==> config.mk <==
export PLATFORM = asap7
export DESIGN_NAME = fetch_ctrl_flat
export DESIGN_NICKNAME = d
export VERILOG_FILES = /design/src/rtl/fetch_ctrl_if.sv /design/src/rtl/fetch_ctrl.sv /design/src/flat_wrapper.sv
export SDC_FILE = /design/constraint.sdc
export NUM_CORES = 1
export LEC_CHECK = 0
export ABC_CLOCK_PERIOD_IN_PS = 610
export BUFFER_PORTS_ARGS = -buffer_cell BUFx2_ASAP7_75t_R
export CORE_UTILIZATION = 55
export CORNER = WC
export DETAILED_ROUTE_END_ITERATION = 16
export PLACE_DENSITY_LB_ADDON = 0.25
export SYNTH_ARGS = -nofsm -noshare
export SYNTH_HDL_FRONTEND = slang
export SYNTH_SLANG_ARGS = --single-unit
==> constraint.sdc <==
# times in ps, capacitances in fF
create_clock -name clock_in -period 610 [get_ports clock_in]
set_input_delay 91.5 -clock clock_in [delete_from_list [all_inputs] [get_ports clock_in]]
set_output_delay 91.5 -clock clock_in [all_outputs]
set_load 5 [all_outputs]
==> src/rtl/fetch_ctrl_if.sv <==
// Handshake bundle between the fetch controller, instruction memory and decode.
// The master modport is the fetch controller's view; slave is the environment's.
interface fetch_ctrl_if #(
    parameter int unsigned XLEN = 32
);
    logic            fetch_redirect_valid_in;
    logic [XLEN-1:0] fetch_redirect_addr_in;
    logic            ins_mem_valid_out;
    logic [XLEN-1:0] ins_mem_addr_out;
    logic            ins_mem_ready_in;
    logic [XLEN-1:0] ins_mem_data_in;
    logic            ins_valid_out;
    logic [XLEN-1:0] ins_data_out;
    logic [XLEN-1:0] ins_pc_out;
    logic            ins_ready_in;
    logic            fetch_error_out;

    modport master (
        input  fetch_redirect_valid_in,
        input  fetch_redirect_addr_in,
        output ins_mem_valid_out,
        output ins_mem_addr_out,
        input  ins_mem_ready_in,
        input  ins_mem_data_in,
        output ins_valid_out,
        output ins_data_out,
        output ins_pc_out,
        input  ins_ready_in,
        output fetch_error_out
    );

    modport slave (
        output fetch_redirect_valid_in,
        output fetch_redirect_addr_in,
        input  ins_mem_valid_out,
        input  ins_mem_addr_out,
        output ins_mem_ready_in,
        output ins_mem_data_in,
        input  ins_valid_out,
        input  ins_data_out,
        input  ins_pc_out,
        output ins_ready_in,
        input  fetch_error_out
    );
endinterface

==> src/rtl/fetch_ctrl.sv <==
// Instruction-fetch controller: owns the fetch PC, issues word requests to instruction
// memory and buffers returned words with their PC in a 2-entry queue toward decode.
module fetch_ctrl #(
    parameter int unsigned     XLEN         = 32,
    parameter logic [XLEN-1:0] RESET_VECTOR = '0
) (
    input logic          clock_in,
    input logic          reset_in,
    fetch_ctrl_if.master bus
);

    typedef enum logic [1:0] {
        StIdle,
        StFetch,
        StFull,
        StError
    } state_e;

    state_e          state_q, state_d;
    logic [XLEN-1:0] pc_q, pc_d;
    logic [1:0]      count_q, count_d;
    logic [XLEN-1:0] q_pc_q   [2];
    logic [XLEN-1:0] q_pc_d   [2];
    logic [XLEN-1:0] q_data_q [2];
    logic [XLEN-1:0] q_data_d [2];

    logic xfer;
    logic pop;
    logic wr_sel;

    always_comb begin
        state_d     = state_q;
        pc_d        = pc_q;
        count_d     = count_q;
        q_pc_d[0]   = q_pc_q[0];
        q_pc_d[1]   = q_pc_q[1];
        q_data_d[0] = q_data_q[0];
        q_data_d[1] = q_data_q[1];

        xfer   = (state_q == StFetch) && bus.ins_mem_ready_in && !bus.fetch_redirect_valid_in;
        pop    = (count_q != 2'd0) && bus.ins_ready_in;
        // Tail slot for a push, taking a simultaneous pop's shift into account.
        wr_sel = pop ? (count_q == 2'd2) : (count_q == 2'd1);

        if (bus.fetch_redirect_valid_in) begin
            count_d = 2'd0;
            pc_d    = bus.fetch_redirect_addr_in;
            state_d = (bus.fetch_redirect_addr_in[1:0] != 2'b00) ? StError : StFetch;
        end else begin
            if (pop) begin
                q_pc_d[0]   = q_pc_q[1];
                q_data_d[0] = q_data_q[1];
            end
            if (xfer) begin
                q_pc_d[wr_sel]   = pc_q;
                q_data_d[wr_sel] = bus.ins_mem_data_in;
                pc_d             = pc_q + XLEN'(4);
            end
            count_d = count_q + {1'b0, xfer} - {1'b0, pop};

            unique case (state_q)
                StIdle:  state_d = (RESET_VECTOR[1:0] != 2'b00) ? StError : StFetch;
                StFetch: state_d = (count_d == 2'd2) ? StFull : StFetch;
                StFull:  state_d = (count_d < 2'd2) ? StFetch : StFull;
                StError: state_d = StError;
                default: state_d = StIdle;
            endcase
        end
    end

    always_ff @(posedge clock_in or negedge reset_in) begin
        if (!reset_in) begin
            state_q     <= StIdle;
            pc_q        <= RESET_VECTOR;
            count_q     <= 2'd0;
            q_pc_q[0]   <= '0;
            q_pc_q[1]   <= '0;
            q_data_q[0] <= '0;
            q_data_q[1] <= '0;
        end else begin
            state_q     <= state_d;
            pc_q        <= pc_d;
            count_q     <= count_d;
            q_pc_q[0]   <= q_pc_d[0];
            q_pc_q[1]   <= q_pc_d[1];
            q_data_q[0] <= q_data_d[0];
            q_data_q[1] <= q_data_d[1];
        end
    end

    // All outputs come straight from registers; no input-to-output paths.
    assign bus.ins_mem_valid_out = (state_q == StFetch);
    assign bus.ins_mem_addr_out  = pc_q;
    assign bus.ins_valid_out     = (count_q != 2'd0);
    assign bus.ins_data_out      = q_data_q[0];
    assign bus.ins_pc_out        = q_pc_q[0];
    assign bus.fetch_error_out   = (state_q == StError);

endmodule
==> src/flat_wrapper.sv <==
// flat-port wrapper written by rule: the top's interface ports become plain ports
module fetch_ctrl_flat 
#(
    parameter int unsigned     XLEN         = 32,
    parameter logic [XLEN-1:0] RESET_VECTOR = '0
)
  (clock_in, reset_in, bus_fetch_redirect_valid_in, bus_fetch_redirect_addr_in, bus_ins_mem_valid_out, bus_ins_mem_addr_out, bus_ins_mem_ready_in, bus_ins_mem_data_in, bus_ins_valid_out, bus_ins_data_out, bus_ins_pc_out, bus_ins_ready_in, bus_fetch_error_out);
  fetch_ctrl_if #(.XLEN(XLEN)) bus_i ();
  input logic clock_in;
  input logic reset_in;
  input wire logic [$bits(bus_i.fetch_redirect_valid_in)-1:0] bus_fetch_redirect_valid_in;
  input wire logic [$bits(bus_i.fetch_redirect_addr_in)-1:0] bus_fetch_redirect_addr_in;
  output wire logic [$bits(bus_i.ins_mem_valid_out)-1:0] bus_ins_mem_valid_out;
  output wire logic [$bits(bus_i.ins_mem_addr_out)-1:0] bus_ins_mem_addr_out;
  input wire logic [$bits(bus_i.ins_mem_ready_in)-1:0] bus_ins_mem_ready_in;
  input wire logic [$bits(bus_i.ins_mem_data_in)-1:0] bus_ins_mem_data_in;
  output wire logic [$bits(bus_i.ins_valid_out)-1:0] bus_ins_valid_out;
  output wire logic [$bits(bus_i.ins_data_out)-1:0] bus_ins_data_out;
  output wire logic [$bits(bus_i.ins_pc_out)-1:0] bus_ins_pc_out;
  input wire logic [$bits(bus_i.ins_ready_in)-1:0] bus_ins_ready_in;
  output wire logic [$bits(bus_i.fetch_error_out)-1:0] bus_fetch_error_out;
  assign bus_i.fetch_redirect_valid_in = bus_fetch_redirect_valid_in;
  assign bus_i.fetch_redirect_addr_in = bus_fetch_redirect_addr_in;
  assign bus_ins_mem_valid_out = bus_i.ins_mem_valid_out;
  assign bus_ins_mem_addr_out = bus_i.ins_mem_addr_out;
  assign bus_i.ins_mem_ready_in = bus_ins_mem_ready_in;
  assign bus_i.ins_mem_data_in = bus_ins_mem_data_in;
  assign bus_ins_valid_out = bus_i.ins_valid_out;
  assign bus_ins_data_out = bus_i.ins_data_out;
  assign bus_ins_pc_out = bus_i.ins_pc_out;
  assign bus_i.ins_ready_in = bus_ins_ready_in;
  assign bus_fetch_error_out = bus_i.fetch_error_out;
  fetch_ctrl #(.XLEN(XLEN), .RESET_VECTOR(RESET_VECTOR)) u_core (.clock_in(clock_in), .reset_in(reset_in), .bus(bus_i));
endmodule
# Yosys cells after proc, flatten, opt, wreduce, memory -nomap -nowiden

Cells that the tools add are included.
W data, S select, Z words.

Reduce and logical (&&, ||, !) cells: 10
Magnitude comparators: 3
Equality and inequality tests: 6
Mux-type cells: 19
Bitwise gates (word level): 2
Add/subtract/negate cells: 3

Operators by type and width:

| operator                | count |
|---|---|
| $mux W32                | 7 |
| $bwmux W64              | 2 |
| $mux W64                | 2 |
| $add A32 B3 Y32 const B | 1 |
| $demux W32 S1           | 1 |
| $mux W2                 | 5 |
| $eq A2 B2 Y1 const B    | 4 |
| $pmux W2 S4             | 1 |
| $reduce_bool A2 Y1      | 3 |
| $eq A2 B1 Y1 const B    | 2 |
| $logic_and A1 B1 Y1     | 4 |
| $add A2 B1 Y2           | 1 |
| $ge A2 B2 Y1 const B    | 1 |
| $logic_not A2 Y1        | 1 |
| $lt A2 B1 Y1 const B    | 1 |
| $lt A2 B2 Y1 const B    | 1 |
| $not A1 Y2              | 1 |
| $reduce_and A2 Y1       | 1 |
| $sub A2 B1 Y2           | 1 |
| $logic_not A1 Y1        | 1 |
| $mux W1                 | 1 |
| $not A1 Y1              | 1 |

Flip-flop bits (word level): 164
Logic and storage cells: 50
Output and inout port bits: 99

# Logic depth before layout (Yosys ltp)

Gate-level depths: netlist of run 1.

Depth after elaboration: 10
Mapped depth: 7
Mapped depth without buffers: 5

# Worst setup path before layout of run 1

OpenSTA, ideal clock, no wires.

Path kind: reg2reg
From: register u_core.pc_q[4], in the netlist u_core.bus.ins_mem_addr_out[4]
To: register u_core.pc_q[17], in the netlist u_core.bus.ins_mem_addr_out[17]
Data arrival time: 447.1 ps
Buffers on the path: 1
Data required time: 575.4 ps
Slack: 128.3 ps
Clock period less this slack: 481.7 ps
Stages on the path, launching flop included: 7
Cell sequence: DFFASRHQNx1 OR5x1 OR4x1 BUFx3 OR5x1 NAND2x1 AO21x1

Longest elaborated chain between the ends: 3

Ends and longest elaborated chain:

| what                   | line             | text |
|---|---|---|
| from (decl)            | fetch_ctrl.sv:20 | `logic [XLEN-1:0] pc_q, pc_d;` |
| from (signal assigned) | fetch_ctrl.sv:82 | `pc_q <= pc_d;` |
| $add A32 B3 Y32        | fetch_ctrl.sv:57 | `pc_d = pc_q + XLEN'(4);` |
| $mux W32               | fetch_ctrl.sv:54 | `if (xfer) begin` |
| $mux W32               | fetch_ctrl.sv:45 | `if (bus.fetch_redirect_valid_in) begin` |

Every way passes these cells. The select of a mux whose other input is x is not followed.
A chain may end at the register's enable or synchronous reset.

# Final worst setup path of run 1

From: register u_core.pc_q[4], in the netlist u_core.bus.ins_mem_addr_out[4]
To: register u_core.pc_q[15], in the netlist u_core.bus.ins_mem_addr_out[15]

Same word-level chain as after synthesis.

==> results of run 1 <==
synthesized netlist by cell type:
library cell / count
AOI221x1: 2
NOR2x1: 40
AND2x2: 23
OR5x1: 11
OA21x2: 37
OR3x1: 19
INVx1: 101
BUFx3: 2
OR4x1: 20
AND5x1: 1
AND3x1: 7
XNOR2x1: 5
DFFASRHQNx1: 164
AOI21x1: 2
OA211x2: 67
AOI211x1: 3
OAI21x1: 4
XNOR2x2: 13
AO21x1: 131
NOR3x1: 2
OR2x2: 5
TIEHIx1: 1
NAND2x1: 102
BUFx2: 120
AO221x1: 1
AND4x1: 1
per-layer routing:
metal  up-vias  wire (microns)
M7           -               0
M6           0               0
M5           0              86
M4          93             291
M3         574            1230
M2        4857             906
M1        3267               -
flip-flops by register name, summed over array words and instances, names as in the netlist:
| signal | count |
|---|---|
| u_core.state_q | 2 |
| u_core.bus.ins_mem_addr_out | 32 |
| u_core.bus.ins_pc_out | 32 |
| u_core.q_pc_q | 32 |
| u_core.bus.ins_data_out | 32 |
| u_core.q_data_q | 32 |
| u_core.count_q | 2 |
worst max-delay path, cell delays in order, from the launching register on:
cell,delay [ps]
DFFASRHQNx1,113
OR5x1,97
OR4x1,119
OR4x1,74
XNOR2x2,46
AO21x1,28
stage by stage:
step	setup WS (ps)	util (%)
after floorplan	128	-
after global placement	112	62.9
after detailed placement	106	62.9
after CTS	102	66.5
after global routing	84.5	66.5
final	97.6	66.5
worst max-delay path by stage:
stage,start,to,slack [ps],depth (start not counted)
after floorplan,u_core.bus.ins_mem_addr_out[4],u_core.bus.ins_mem_addr_out[17],128,6
after global placement,u_core.bus.ins_mem_addr_out[4],u_core.bus.ins_mem_addr_out[24],112,5
after detailed placement,bus_fetch_redirect_valid_in,u_core.bus.ins_pc_out[11],106,6
after CTS,u_core.bus.ins_mem_addr_out[4],u_core.bus.ins_mem_addr_out[15],102,5
after global routing,u_core.state_q[0],u_core.bus.ins_pc_out[8],85,5
final,u_core.bus.ins_mem_addr_out[4],u_core.bus.ins_mem_addr_out[15],98,5
cell families after synthesis:
| family | share of synthesized area (%) |
|---|---|
| AO/OA/AOI/OAI | 20.0 |
| XOR/XNOR | 2.38 |
| buffers and inverters | 10.7 |
| flip-flops | 50.0 |
| other | 0.0352 |
| AND/OR/NAND/NOR | 16.9 |
layout make-up:
cell class              count  share of cell area (%)
tie cells                 164                    4.85
inverters                 101                    3.00
repair buffers            225                    11.5
clock buffers              23                    2.82
clock inverters             9                   0.572
flip-flops and latches    164                    42.1
well taps                 110                    2.17
multi-input cells         496                    33.0
where the power goes:
part           leakage [nW]  switching [mW]  internal (mW)
clock                  98.3          0.0966          0.115
sequential              429          0.0212          0.278
combinational           843           0.141          0.110
==> flow_metrics.tcl, run 1 <==
set metrics [dict create \
    gr-total-overflow 0 \
    cts_made_buffers 17 \
    multi_input_comb_area_sq_um 48.8 \
    crit_type "reg -> reg" \
    setup_violations 0 \
    numPortBuffers 167 \
    die_y_microns 17.0 \
    syn-cell-area_sq_um 124 \
    crit_fanout 14 \
    drc 0 \
    syn_to_final_growth_pct 18.8 \
    grt_pass1_wl_mm 3.97 \
    use_m3_pct 20.9 \
    rr_worst_depth 5 \
    startpoint_type "register" \
    die_area_sq_um 290 \
    power_leakage_nw 1370 \
    rsz0062_at_grt "false" \
    yosys.cell_types.count 26 \
    finalNonFillerCells 1292 \
    cts_tree "built" \
    worstPathRequired_ps 701 \
    finalHoldViolCount 0 \
    design_area_sq_um 148 \
    diodes 0 \
    yosysTopAreaCell "DFFASRHQNx1" \
    mostFrequentLayoutCell "BUFx2" \
    use_m4_pct 3.40 \
    finalPower_mw 0.763 \
    ctsRootBufferMaster "BUFx4" \
    drtAntennaViolNets 0 \
    yosysSeqAreaShare_pct 50.0 \
    finalMaxSlewViolations 0 \
    synth_top_cell_area_share_pct 50.0 \
    core_area_sq_um 222 \
    synth_seq_cells 164 \
    post-cts-setup-buffers 0 \
    wl_mm 2.51 \
    end_kind "register" \
    cts_resized 0 \
    placed_cells 1219 \
    initialDrtViolationCount 215 \
    synth.area.top_cells "DFFASRHQNx1, AO21x1, NAND2x1" \
    clk_path_buf_depth 2 \
    clk_pin_slew_ps 26 \
    register_area_sq_um 62.2 \
    routabilityCongestion 0.560 \
    placed_area_sq_um 140 \
    drive_gt1_share_pct 34.2 \
    m2_usage_pct 25.1 \
    grt_use_total_pct 10.6 \
    core.rowCount 55 \
    start_util_pct 56.0 \
    crit_arrival_ps 604 \
    ys_warn_count 1 \
    grt_max_degree 87 \
    timing.rr.start "u_core.bus.ins_mem_addr_out[4]" \
    vias_per_cell 6.80 \
    netlist_instances 884 \
    die_w_microns 17.0 \
    whs_ps 7.60 \
    hold_buffers 39 \
    peakVddDrop_v 0.00230 \
    firstDrtPassIters 4 \
    rrSetupSlack_ps 98 \
    post_drt_wl_per_cell_microns 1.95 \
    relSlewSlack_pct 32.2 \
    hold_class "in -> async" \
    hpwl_mm 1.75 \
    max_freq_mhz 1950 \
    htreeDepth 4 \
    cts_sinks 164 \
    ios 168 \
    powerDensity_nw_per_um2 5160 \
    fin_tns_setup_ps 0 \
    grt_pass1_vias 7998 \
    outcome "completed" \
    final_cell_mix "BUFx2, DFFASRHQNx1, TIEHIx1, AO21x1, NAND2x1" \
    max_cap_viol_count 0 \
    fin_worst_skew_ps 7.80 \
    worst_pin_slew_ps 217 \
    clk_latency_ps 125 \
    fin_crit_ps 512 \
    fill_cells 1202 \
    r2r_end "u_core.bus.ins_mem_addr_out[15]" \
    fin_nets 1238 \
    vias 8791 \
    grt-busiest-layer "M2" \
    finalCritPeriodShare_pct 84.0 \
    syn_avg_cell_area_sq_um 0.141 \
]
(Power assumes the default switching activity.)
==> run 2: changes to the inputs <==
Settings changed: ABC_CLOCK_PERIOD_IN_PS 610 to 515.
Clock period 610 ps to 515 ps, I/O delays scaled along.
==> flow_metrics.tcl, run 2 (synthesis results as in run 1) <==
set metrics [dict create \
    routabilityCongestion 0.560 \
    crit_end "u_core.bus.ins_mem_addr_out[20]" \
    ios 168 \
    finalPower_mw 0.910 \
    die_w_microns 17.0 \
    cts_made_buffers 17 \
    worstPathRequired_ps 607 \
    start_util_pct 56.0 \
    gr-total-overflow 0 \
    vias_per_cell 6.78 \
    max_freq_mhz 1980 \
    numPortBuffers 167 \
    hpwl_mm 1.77 \
    finalMaxSlewViolations 0 \
    hold_start "bus_fetch_redirect_addr_in[22]" \
    fin_tns_setup_ps 0 \
    fill_cells 1186 \
    fin_crit_ps 504 \
    clk_pin_slew_ps 26 \
    max_cap_viol_count 0 \
    crit_type "reg -> reg" \
    firstDrtPassIters 4 \
    worst_slack_ps 10.8 \
    htreeDepth 4 \
    core.rowCount 55 \
    drive_gt1_share_pct 35.5 \
    hold_class "in -> reg" \
    finalHoldViolCount 0 \
    finalNonFillerCells 1317 \
    grt_max_degree 74 \
    fin_nets 1263 \
    timing.rr.start "u_core.bus.ins_mem_addr_out[5]" \
    initialDrtViolationCount 281 \
    mostFrequentLayoutCell "BUFx2" \
    r2r_end "u_core.bus.ins_mem_addr_out[20]" \
    design_area_sq_um 150 \
    grt_pass1_wl_mm 4.06 \
    end_kind "register" \
    finalCritPeriodShare_pct 97.9 \
    crit_fanout 14 \
    rr_worst_depth 5 \
    placed_area_sq_um 141 \
    setup_violations 0 \
    pre_cts_slack_ps 20.7 \
    post_drt_wl_per_cell_microns 1.95 \
    wl_mm 2.57 \
    placed_cells 1232 \
    worst_pin_slew_ps 201 \
    vias 8930 \
    cts_sinks 164 \
    startpoint_type "register" \
    peakVddDrop_v 0.00236 \
    fin_worst_skew_ps 9.11 \
    relSlewSlack_pct 37.2 \
    crit_arrival_ps 596 \
    powerDensity_nw_per_um2 6060 \
    cts_tree "built" \
    die_area_sq_um 290 \
    post-cts-setup-buffers 0 \
    ctsRootBufferMaster "BUFx4" \
    clk_path_buf_depth 2 \
    die_y_microns 17.0 \
    rsz0062_at_grt "false" \
    drc 0 \
    clk_latency_ps 126 \
    syn_to_final_growth_pct 20.8 \
    whs_ps 6.52 \
    core_area_sq_um 222 \
    final_cell_mix "BUFx2, DFFASRHQNx1, TIEHIx1, AO21x1, NAND2x1" \
    grt_use_total_pct 10.8 \
    grt_pass1_vias 8146 \
    final_util_pct 67.6 \
    min_path_cells 3 \
    diodes 0 \
    critical_path.startpoint "u_core.bus.ins_mem_addr_out[5]" \
    drtAntennaViolNets 0 \
    power_leakage_nw 1400 \
    rrSetupSlack_ps 11 \
    outcome "completed" \
]
-- run 2: cell types whose count changed in the layout (fill, tap and decap cells not counted) --
cell | previous run | this run
BUFx2 | 215 | 238
BUFx3 | 6 | 3
BUFx6f | 4 | 6
CKINVDCx5p33 | 0 | 2
BUFx10 | 18 | 17
BUFx5 | 2 | 3
BUFx8 | 2 | 3
INVx3 | 2 | 1
INVx6 | 2 | 3
-- run 2: final cells by class --
type | instances | area (sq um) | share of cell area, %
Timing Repair Buffer | 250 | 18.9 | 12.6
Tie cell | 164 | 7.17 | 4.77
Clock inverter | 11 | 1.53 | 1.02
Sequential cell | 164 | 62.2 | 41.4
Multi-Input combinational cell | 496 | 48.8 | 32.5
Inverter | 101 | 4.43 | 2.95
Clock buffer | 21 | 3.99 | 2.66
Tap cell | 110 | 3.21 | 2.13
-- run 2: critical path: stages, from the launching register on --
cell,delay [ps]
DFFASRHQNx1,103
OR5x1,97
OR4x1,122
OR4x1,76
XNOR2x2,46
AO21x1,27
-- run 2: what timing repair did --
item | in CTS | in global routing
hold endpoints to repair | 148 | 8
resized for setup | 0 | 0
hold buffers | 45 | 8
-- run 2: routing by layer --
layer	global-route usage, %	routed length (microns)	vias up
M7	0	0	-
M6	0	0	0
M5	2.57	86	0
M4	3.89	342	100
M3	21.6	1260	671
M2	25.3	889	4844
M1	-	-	3315
-- run 2: worst min-delay path by stage --
stage / to / slack (ps)
after floorplan: u_core.bus.ins_data_out[0] / 49
after global placement: u_core.q_pc_q[9] / 106
after detailed placement: u_core.q_pc_q[21] / 106
after CTS: u_core.bus.ins_mem_addr_out[9] / 0.05
after global routing: u_core.bus.ins_mem_addr_out[22] / 0.1
final: u_core.bus.ins_mem_addr_out[22] / 7
-- run 2: where the power goes --
group | internal, mW | switching [mW]
logic | 0.132 | 0.170
clock network | 0.135 | 0.119
registers | 0.329 | 0.0234
